===== config.mk =====
export PLATFORM = ihp-sg13g2
export DESIGN_NAME = mips_multicycle_cu
export DESIGN_NICKNAME = d
export VERILOG_FILES = /design/src/rtl/mips_multicycle_cu.sv
export SDC_FILE = /design/constraint.sdc
export NUM_CORES = 1
export LEC_CHECK = 0
export BUFFER_PORTS_ARGS = -buffer_cell sg13g2_buf_2
export CORE_MARGIN = 22
export CORE_UTILIZATION = 25
export DETAILED_ROUTE_END_ITERATION = 6
export PLACE_DENSITY_LB_ADDON = 0.1
export SKIP_LAST_GASP = 1
export SYNTH_ARGS = -nofsm -noshare
export SYNTH_HDL_FRONTEND = slang
export SYNTH_SLANG_ARGS = --single-unit

===== constraint.sdc =====
create_clock -name clk -period 1.25 [get_ports clk]
set_input_delay 0.125 -clock clk [delete_from_list [all_inputs] [get_ports clk]]
set_output_delay 0.125 -clock clk [all_outputs]
set_load 0.005 [all_outputs]

===== src/rtl/mips_multicycle_cu.sv =====
// mips_multicycle_cu: multi-cycle MIPS control FSM. It runs one micro-step per cycle
// and stretches the memory steps with a mem_ready handshake. A wait timeout abandons
// a stalled access, and the unit also produces illegal-instruction and retire pulses.
// Optional feature: define BNE_EN to decode bne (opcode 000101) into the BRANCH step.
module mips_multicycle_cu #(
  parameter int OPCODE_W  = 6,
  parameter int FUNCT_W   = 6,
  parameter int ALUCTRL_W = 3,
  parameter int WAIT_MAX  = 15
) (
  input  logic                 clk,
  input  logic                 rst,
  input  logic [OPCODE_W-1:0]  OpCode,
  input  logic [FUNCT_W-1:0]   func,
  input  logic                 mem_ready,
  output logic                 IorD,
  output logic                 MemWrite,
  output logic                 IRWrite,
  output logic                 PCWrite,
  output logic                 Branch,
  output logic                 Bne,
  output logic [1:0]           PCSrc,
  output logic                 ALUSrcA,
  output logic [1:0]           ALUSrcB,
  output logic [ALUCTRL_W-1:0] ALUControl,
  output logic                 RegDst,
  output logic                 MemtoReg,
  output logic                 RegWrite,
  output logic                 illegal,
  output logic                 mem_timeout,
  output logic                 retire
);

  // The counter only has to reach WAIT_MAX-1; the next low cycle is the timeout itself.
  localparam int CNT_W = (WAIT_MAX < 2) ? 1 : $clog2(WAIT_MAX);
  localparam logic [CNT_W-1:0] WAIT_LIMIT = CNT_W'(WAIT_MAX - 1);

  localparam logic [OPCODE_W-1:0] OP_RTYPE = OPCODE_W'(6'b000000);
  localparam logic [OPCODE_W-1:0] OP_LW    = OPCODE_W'(6'b100011);
  localparam logic [OPCODE_W-1:0] OP_SW    = OPCODE_W'(6'b101011);
  localparam logic [OPCODE_W-1:0] OP_BEQ   = OPCODE_W'(6'b000100);
  localparam logic [OPCODE_W-1:0] OP_ADDI  = OPCODE_W'(6'b001000);
  localparam logic [OPCODE_W-1:0] OP_J     = OPCODE_W'(6'b000010);
`ifdef BNE_EN
  localparam logic [OPCODE_W-1:0] OP_BNE   = OPCODE_W'(6'b000101);
`endif

  localparam logic [FUNCT_W-1:0] FN_ADD = FUNCT_W'(6'b100000);
  localparam logic [FUNCT_W-1:0] FN_SUB = FUNCT_W'(6'b100010);
  localparam logic [FUNCT_W-1:0] FN_AND = FUNCT_W'(6'b100100);
  localparam logic [FUNCT_W-1:0] FN_OR  = FUNCT_W'(6'b100101);
  localparam logic [FUNCT_W-1:0] FN_SLT = FUNCT_W'(6'b101010);

  localparam logic [ALUCTRL_W-1:0] ALU_ADD = ALUCTRL_W'(3'b010);
  localparam logic [ALUCTRL_W-1:0] ALU_SUB = ALUCTRL_W'(3'b110);
  localparam logic [ALUCTRL_W-1:0] ALU_AND = ALUCTRL_W'(3'b000);
  localparam logic [ALUCTRL_W-1:0] ALU_OR  = ALUCTRL_W'(3'b001);
  localparam logic [ALUCTRL_W-1:0] ALU_SLT = ALUCTRL_W'(3'b111);

  typedef enum logic [3:0] {
    S_FETCH   = 4'd0,
    S_DECODE  = 4'd1,
    S_MEMADR  = 4'd2,
    S_MEMRD   = 4'd3,
    S_MEMWB   = 4'd4,
    S_MEMWR   = 4'd5,
    S_EXECUTE = 4'd6,
    S_ALUWB   = 4'd7,
    S_BRANCH  = 4'd8,
    S_ADDIEX  = 4'd9,
    S_ADDIWB  = 4'd10,
    S_JUMP    = 4'd11
  } state_t;

  state_t           state, state_next;
  logic [CNT_W-1:0] wait_cnt, cnt_next;
  logic             in_mem;

  // State and wait-counter registers; reset drops straight back to FETCH.
  always_ff @(posedge clk or posedge rst) begin
    if (rst) begin
      state    <= S_FETCH;
      wait_cnt <= '0;
    end else begin
      state    <= state_next;
      wait_cnt <= cnt_next;
    end
  end

  // Next-state and control decode; the memory-step strobes wait for mem_ready.
  always_comb begin
    state_next  = state;
    cnt_next    = '0;
    in_mem      = 1'b0;
    IorD        = 1'b0;
    MemWrite    = 1'b0;
    IRWrite     = 1'b0;
    PCWrite     = 1'b0;
    Branch      = 1'b0;
    Bne         = 1'b0;
    PCSrc       = 2'b00;
    ALUSrcA     = 1'b0;
    ALUSrcB     = 2'b01;
    ALUControl  = ALU_ADD;
    RegDst      = 1'b0;
    MemtoReg    = 1'b0;
    RegWrite    = 1'b0;
    illegal     = 1'b0;
    mem_timeout = 1'b0;
    retire      = 1'b0;

    case (state)
      S_FETCH: begin
        in_mem = 1'b1;
        if (mem_ready) begin
          IRWrite    = 1'b1;
          PCWrite    = 1'b1;
          state_next = S_DECODE;
        end
      end
      S_DECODE: begin
        ALUSrcB = 2'b11;
        case (OpCode)
          OP_LW, OP_SW: state_next = S_MEMADR;
          OP_RTYPE:     state_next = S_EXECUTE;
          OP_BEQ:       state_next = S_BRANCH;
`ifdef BNE_EN
          OP_BNE:       state_next = S_BRANCH;
`endif
          OP_ADDI:      state_next = S_ADDIEX;
          OP_J:         state_next = S_JUMP;
          default: begin
            illegal    = 1'b1;
            state_next = S_FETCH;
          end
        endcase
      end
      S_MEMADR: begin
        ALUSrcA    = 1'b1;
        ALUSrcB    = 2'b10;
        state_next = (OpCode == OP_SW) ? S_MEMWR : S_MEMRD;
      end
      S_MEMRD: begin
        IorD   = 1'b1;
        in_mem = 1'b1;
        if (mem_ready) state_next = S_MEMWB;
      end
      S_MEMWB: begin
        MemtoReg   = 1'b1;
        RegWrite   = 1'b1;
        retire     = 1'b1;
        state_next = S_FETCH;
      end
      S_MEMWR: begin
        IorD   = 1'b1;
        in_mem = 1'b1;
        if (mem_ready) begin
          MemWrite   = 1'b1;
          retire     = 1'b1;
          state_next = S_FETCH;
        end
      end
      S_EXECUTE: begin
        ALUSrcA    = 1'b1;
        ALUSrcB    = 2'b00;
        state_next = S_ALUWB;
        case (func)
          FN_ADD: ALUControl = ALU_ADD;
          FN_SUB: ALUControl = ALU_SUB;
          FN_AND: ALUControl = ALU_AND;
          FN_OR:  ALUControl = ALU_OR;
          FN_SLT: ALUControl = ALU_SLT;
          default: begin
            illegal    = 1'b1;
            state_next = S_FETCH;
          end
        endcase
      end
      S_ALUWB: begin
        RegDst     = 1'b1;
        RegWrite   = 1'b1;
        retire     = 1'b1;
        state_next = S_FETCH;
      end
      S_BRANCH: begin
        ALUSrcA    = 1'b1;
        ALUSrcB    = 2'b00;
        ALUControl = ALU_SUB;
        PCSrc      = 2'b01;
        retire     = 1'b1;
        state_next = S_FETCH;
`ifdef BNE_EN
        if (OpCode == OP_BNE) Bne = 1'b1;
        else                  Branch = 1'b1;
`else
        Branch = 1'b1;
`endif
      end
      S_ADDIEX: begin
        ALUSrcA    = 1'b1;
        ALUSrcB    = 2'b10;
        state_next = S_ADDIWB;
      end
      S_ADDIWB: begin
        RegWrite   = 1'b1;
        retire     = 1'b1;
        state_next = S_FETCH;
      end
      S_JUMP: begin
        PCSrc      = 2'b10;
        PCWrite    = 1'b1;
        retire     = 1'b1;
        state_next = S_FETCH;
      end
      default: begin
        illegal    = 1'b1;
        state_next = S_FETCH;
      end
    endcase

    // A stalled memory step counts its low cycles and gives up at the limit.
    if (in_mem && !mem_ready) begin
      if (wait_cnt == WAIT_LIMIT) begin
        mem_timeout = 1'b1;
        state_next  = S_FETCH;
      end else begin
        cnt_next = wait_cnt + CNT_W'(1);
      end
    end

    // Reset is combinationally forced onto every strobe so none can glitch high.
    if (rst) begin
      MemWrite    = 1'b0;
      IRWrite     = 1'b0;
      PCWrite     = 1'b0;
      Branch      = 1'b0;
      Bne         = 1'b0;
      RegWrite    = 1'b0;
      illegal     = 1'b0;
      mem_timeout = 1'b0;
      retire      = 1'b0;
    end
  end

endmodule


==> results of run 1 <==
==> Yosys cell counts (all sizes together) (4+ instances only) <==
cell type	count	area [µm²]
a21oi	15	136
buf	6	83.5
dfrbpq	8	392
inv	10	54.4
nand2	10	72.6
nand2b	10	96.2
nand3	6	54.4
nor2	15	109
nor2b	4	36.3
nor3	13	125
nor4	4	43.5
o21ai	12	109
==> repair_timing <==
item | CTS | global route
endpoints found under the setup margin | 3 | 10
setup buffers | 3 | 3
gates resized for setup | 1 | 7
hold endpoints to repair | 0 | 0
hold buffers | 0 | 0
pin swaps | 2 | 1
==> registers in the layout, summed over array words and instances (netlist names) <==
signal / flops
wait_cnt: 4
state: 4
==> cell usage in the layout, fill, tap and decap left out, types with 3 or more instances in the layout <==
cell type | Yosys | final
buf_1 | 3 | 15
and2_1 | 3 | 3
nand2_1 | 10 | 10
buf_2 | 0 | 35
nor2_1 | 15 | 15
nand2b_2 | 1 | 3
xnor2_1 | 3 | 3
nand3_1 | 6 | 6
dfrbpq_1 | 8 | 6
buf_4 | 1 | 3
nor2b_1 | 4 | 4
inv_1 | 10 | 9
nor3_1 | 12 | 12
nor4_1 | 4 | 3
o21ai_1 | 12 | 12
a21oi_1 | 15 | 15
nand2b_1 | 9 | 7
==> critical path, delay by kind of cell (launching register included) <==
| family | cells | cell delay [ps] |
|---|---|---|
| DFF | 1 | 230 |
| buffers and inverters | 1 | 70 |
| and+or+nand+nor | 3 | 370 |
| muxes | 1 | 120 |
| xor gates and xnor gates | 1 | 120 |
==> power by group through the flow <==
stage                     Sequential (mW)  Combinational, mW  Clock (mW)
after floorplan                     0.457              0.329           0
after global placement              0.474              0.457           0
after detailed placement            0.480              0.452           0
after CTS                           0.475              0.467       0.149
after global routing                0.489              0.538       0.161
final                               0.481              0.489       0.146
==> logic make-up after synthesis <==
kind of cell,count (synthesis),share of synthesized area
AO/OA/AOI/OAI,31,0.187
flip-flops,8,0.250
buffers and inverters,16,0.0881
multiplexers,2,0.0232
other,1,0.00464
AND/OR/NAND/NOR,72,0.410
XOR/XNOR,4,0.0371
==> worst max path at each step <==
stage / endpoint / slack (ps) / cells past startpoint
floorplan: mem_timeout / 270 / 6
global placement: state[1]$_DFF_PP0_ / 100 / 6
detailed placement: mem_timeout / 130 / 6
CTS: retire / 5 / 5
global route: mem_timeout / -10 / 6
finish: mem_timeout / 50 / 6
==> per-layer routing <==
metal	global-route usage	wire length (µm)
Metal2	0.105	2570
Metal4	0	22
Metal5	0	0
Metal3	0.0553	1780
==> per-stage QoR <==
| step | power [mW] | util | instance area [µm²] | TNS [ps] |
|---|---|---|---|---|
| after detailed placement | 0.932 | 0.313 | 1860 | 0 |
| after global placement | 0.931 | 0.313 | 1860 | 0 |
| final | 1.12 | 0.333 | 1980 | 0 |
| after global routing | 1.19 | 0.333 | 1980 | -15.0 |
| after floorplan | 0.786 | - | 1570 | 0 |
| after CTS | 1.09 | 0.326 | 1940 | 0 |
==> area by class of cell <==
type                            count  area [µm²]  share of cell area
Multi-Input combinational cell    109        1050               0.531
Inverter                           10        56.2              0.0284
Sequential cell                     8         396               0.200
Timing Repair Buffer               50         426               0.215
Clock buffer                        3        43.5              0.0220
Tie cell                            1        7.26             0.00367
==> results.json, run 1 <==
{
  "p_leak_nw": 252,
  "fin_cells": 181,
  "first_global_vias": 1049,
  "final.setup.worst_slack_ps": 51.2,
  "synthesis.area_um2": 1570,
  "final_antenna_net_count": 0,
  "num_rows": 20,
  "path_cells": "xor2_1 -> mux2_1 -> or3_1 -> nor3_2 -> and2_1 -> buf_2",
  "reg2reg_depth": 7,
  "critPathMaxStageDelay_ps": 230,
  "dp.cells": 172,
  "ys_warn_count": 1,
  "dieWidth_um": 123,
  "tap_cells": 0,
  "place_ws_ps": 126,
  "finalCriticalPeriod_ps": 1200,
  "wl_per_cell_um": 24.1,
  "netSwitchingFraction": 0.342,
  "placeableCoreArea_um2": 5950,
  "grt_max_degree": 9,
  "p_comb_frac": 0.438,
  "crit_fanout": 5,
  "drt-total-wl_mm": 4.37,
  "outcome": "finished, final reports clean",
  "skew_ps": 1.43,
  "port_buffers": 33,
  "pwr-share-clk": 0.131,
  "yosysSeqAreaShare": 0.250,
  "cp-start-kind": "flop",
  "finalSetupViolCount": 0,
  "dp_hpwl_mm": 3.62,
  "synth_cell_types": 27,
  "fmax_mhz": 834,
  "cts.sinks": 8,
  "power.switching_uw": 382,
  "clock-root-buffer": "buf_4",
  "vias": 1040,
  "hold_path_depth": 4,
  "overflow": 0,
  "min_path_type": "input pin to flop",
  "die_y_um": 123,
  "seqPwrFrac": 0.431,
  "worstPathArrival_ps": 1070,
  "clk_pin_slew_worst_paths_ps": 30,
  "areaGrowthSynthToFinish_pct": 26.4,
  "startpoint": "state[0]$_DFF_PP0_",
  "vias_per_cell": 5.75,
  "clk_latency_ps": 170,
  "relSlewSlack": 0.908,
  "cp_slowest_cell": "dfrbpq_1",
  "antenna_cells": 0,
  "grt_pass1_wl_mm": 6.69,
  "power_density_nw_per_um2": 564,
  "htree_levels": 1,
  "clockBufferDepth": 2,
  "cp.required_ps": 1120,
  "cts_buffers": 3,
  "cp-end-kind": "primary output",
  "synthFlopType": "dfrbpq_1",
  "drv_cap": 0,
  "min_from": "OpCode[4]",
  "num-fill-cells": 425,
  "internal_power_uw": 733,
  "vdd_ir_drop_max_mv": 3.01,
  "r2r-start": "state[0]$_DFF_PP0_",
  "gp_congestion": 0.543,
  "timing.reg2reg.setup_slack_ps": 170,
  "syn_avg_cell_area_um2": 11.7,
  "worst_pin_slew_ps": 230,
  "drcViolationCount": 0,
  "rsz0062_at_grt": "true",
  "fin_nets": 198,
  "final.period_utilization": 0.959,
  "drt-initial-drc-count": 52,
  "die_area_um2": 15200,
  "synthCells": 134,
  "path_class": "flop to primary output",
  "drive_gt1_frac": 0.254,
  "ys_ff_latch": 8,
  "drv_fanout": 0,
  "synth.net_count": 149,
  "cts_tree": "built",
  "antenna_found_initial": 0,
  "r2r-end": "state[0]$_DFF_PP0_",
  "grt_usage": 0.0385,
  "maxSlewViolCount": 0,
  "finalHoldWorstSlack_ps": 232,
  "holdPathEnd": "state[3]$_DFF_PP0_",
  "first_pass_iters": 4,
  "ioPinCount": 35,
  "initial_core_util": 0.263,
  "hold_viol": 0
}
Power figures use the tool's default switching activity.
==> run 2, diff against run 1 <==
==> constraint.sdc (replaced) <==
create_clock -name clk -period 1.25 [get_ports clk]
set_input_delay 0.375 -clock clk [delete_from_list [all_inputs] [get_ports clk]]
set_output_delay 0.375 -clock clk [all_outputs]
set_load 0.005 [all_outputs]
==> run 2 against run 1 <==
The flow now finishes with violations (setup timing). Critical path depth increased by 1. Clock skew is 0.83 ps lower. Critical endpoint is now illegal. Final area rose by 25%. Highest routed layer unchanged.
==> results.json, run 2 (synthesis results as in run 1) <==
{
  "outcome": "finished, violations left",
  "violations": "setup timing",
  "wl_per_cell_um": 20.7,
  "maxSlewViolCount": 0,
  "vias": 1132,
  "die_area_um2": 15200,
  "tns_ps": -858,
  "cts_tree": "built",
  "drt-total-wl_mm": 4.46,
  "cp-start-kind": "input pin",
  "tap_cells": 0,
  "cts_hold_buffers": 0,
  "relSlewSlack": 0.912,
  "path_class": "input pin to primary output",
  "drt-initial-drc-count": 42,
  "wl_metal3_mm": 1.74,
  "worstPathArrival_ps": 1020,
  "dp_hpwl_mm": 3.74,
  "vias_per_cell": 5.24,
  "die_y_um": 123,
  "routed-wl-metal4_um": 26,
  "cp-end-kind": "primary output",
  "drv_cap": 0,
  "rsz0062_at_grt": "true",
  "antenna_cells": 0,
  "final_cell_mix": "buf_2 (39), buf_1 (37), nor2_1 (12), o21ai_1 (12), a21oi_1 (12)",
  "antenna_found_initial": 0,
  "skew_ps": 0.592,
  "fin_cells": 216,
  "clk_latency_ps": 160,
  "clk_pin_slew_worst_paths_ps": 30,
  "num_rows": 20,
  "hold_viol": 0,
  "stdcell_area_um2": 2470,
  "grt_usage": 0.0388,
  "areaGrowthSynthToFinish_pct": 58.1,
  "grt_pass1_wl_mm": 6.98,
  "dp.cells": 205,
  "overflow": 0,
  "total_power_mw": 1.34,
  "cp.required_ps": 880,
  "htree_levels": 1,
  "wl_metal2_mm": 2.70,
  "power_density_nw_per_um2": 540,
  "port_buffers": 33,
  "top_layer": "Metal4",
  "drcViolationCount": 0,
  "vdd_ir_drop_max_mv": 2.88,
  "p_leak_nw": 229,
  "final_common_cell": "buf_2",
  "clock-root-buffer": "buf_4",
  "finalSetupViolCount": 13,
  "grt_max_degree": 9,
  "fmax_mhz": 716,
  "fin_nets": 233,
  "placed_cell_area_um2": 2110,
  "final.period_utilization": 1.12,
  "final.setup.worst_slack_ps": -146,
  "finalCriticalPeriod_ps": 1400,
  "worst_pin_slew_ps": 220,
  "initial_core_util": 0.263,
  "clockBufferDepth": 2,
  "cts.sinks": 8,
  "cts_buffers": 3,
  "reg_top3": "state: 4 flops, wait_cnt: 4 flops",
  "dieWidth_um": 123,
  "first_global_vias": 1167,
  "first_pass_iters": 4,
  "min_path_type": "flop to flop",
  "placeableCoreArea_um2": 5950,
  "crit_fanout": 2,
  "place_ws_ps": -184,
  "timing.reg2reg.setup_slack_ps": 80,
  "final_antenna_net_count": 0,
  "drive_gt1_frac": 0.366,
  "ioPinCount": 35,
  "drv_fanout": 0,
  "gp_congestion": 0.540
}
run 2: timing repair:
item / 4_1_cts / 5_1_grt
gates resized for setup: 25 / 22
setup buffers: 5 / 4
setup endpoints to repair: 19 / 19
pin swaps: 5 / 8
run 2: path summary, 6_finish.rpt:
path | endpoint | depth (start not counted) | startpoint
max | illegal | 7 | func[2]
min | wait_cnt[0]$_DFF_PP0_ | 1 | wait_cnt[0]$_DFF_PP0_
max reg2reg | state[0]$_DFF_PP0_ | 9 | state[2]$_DFF_PP0_
min reg2reg | wait_cnt[0]$_DFF_PP0_ | 1 | wait_cnt[0]$_DFF_PP0_
max in group asynchronous | state[1]$_DFF_PP0_ | 4 | rst
min in group asynchronous | state[2]$_DFF_PP0_ | 4 | rst
run 2: per-stage QoR:
stage                     hold slack (ps)  utilization
after floorplan                       315            -
after global placement                345        0.355
after detailed placement              355        0.355
after CTS                             368        0.389
after global routing                  391        0.416
final                                 366        0.416
run 2: routing by layer:
| metal | vias up | global-route usage |
|---|---|---|
| Metal1 | 629 | - |
| Metal2 | 495 | 0.104 |
| Metal3 | 8 | 0.0574 |
| Metal4 | 0 | 0 |
| Metal5 | - | 0 |
run 2: report_power, final:
| group | internal, mW | switching, mW | total (mW) |
|---|---|---|---|
| logic | 0.391 | 0.324 | 0.715 |
| clock network | 0.0876 | 0.0537 | 0.141 |
| registers | 0.426 | 0.0548 | 0.481 |
run 2: cell type report:
cell class | instances | area (µm²)
clock buffer | 3 | 43.5
fill | 399 | 3480
inverter | 10 | 59.9
multi-input combinational | 109 | 1140
sequential | 8 | 399
tie | 1 | 7.26
timing repair buffer | 85 | 826
run 2: worst max-delay path: stages:
cell and delay (ps):
buf_2 60, mux2_1 170, nor3_2 70, nor2_1 50
o21ai_1 120, a21oi_1 80, buf_2 90
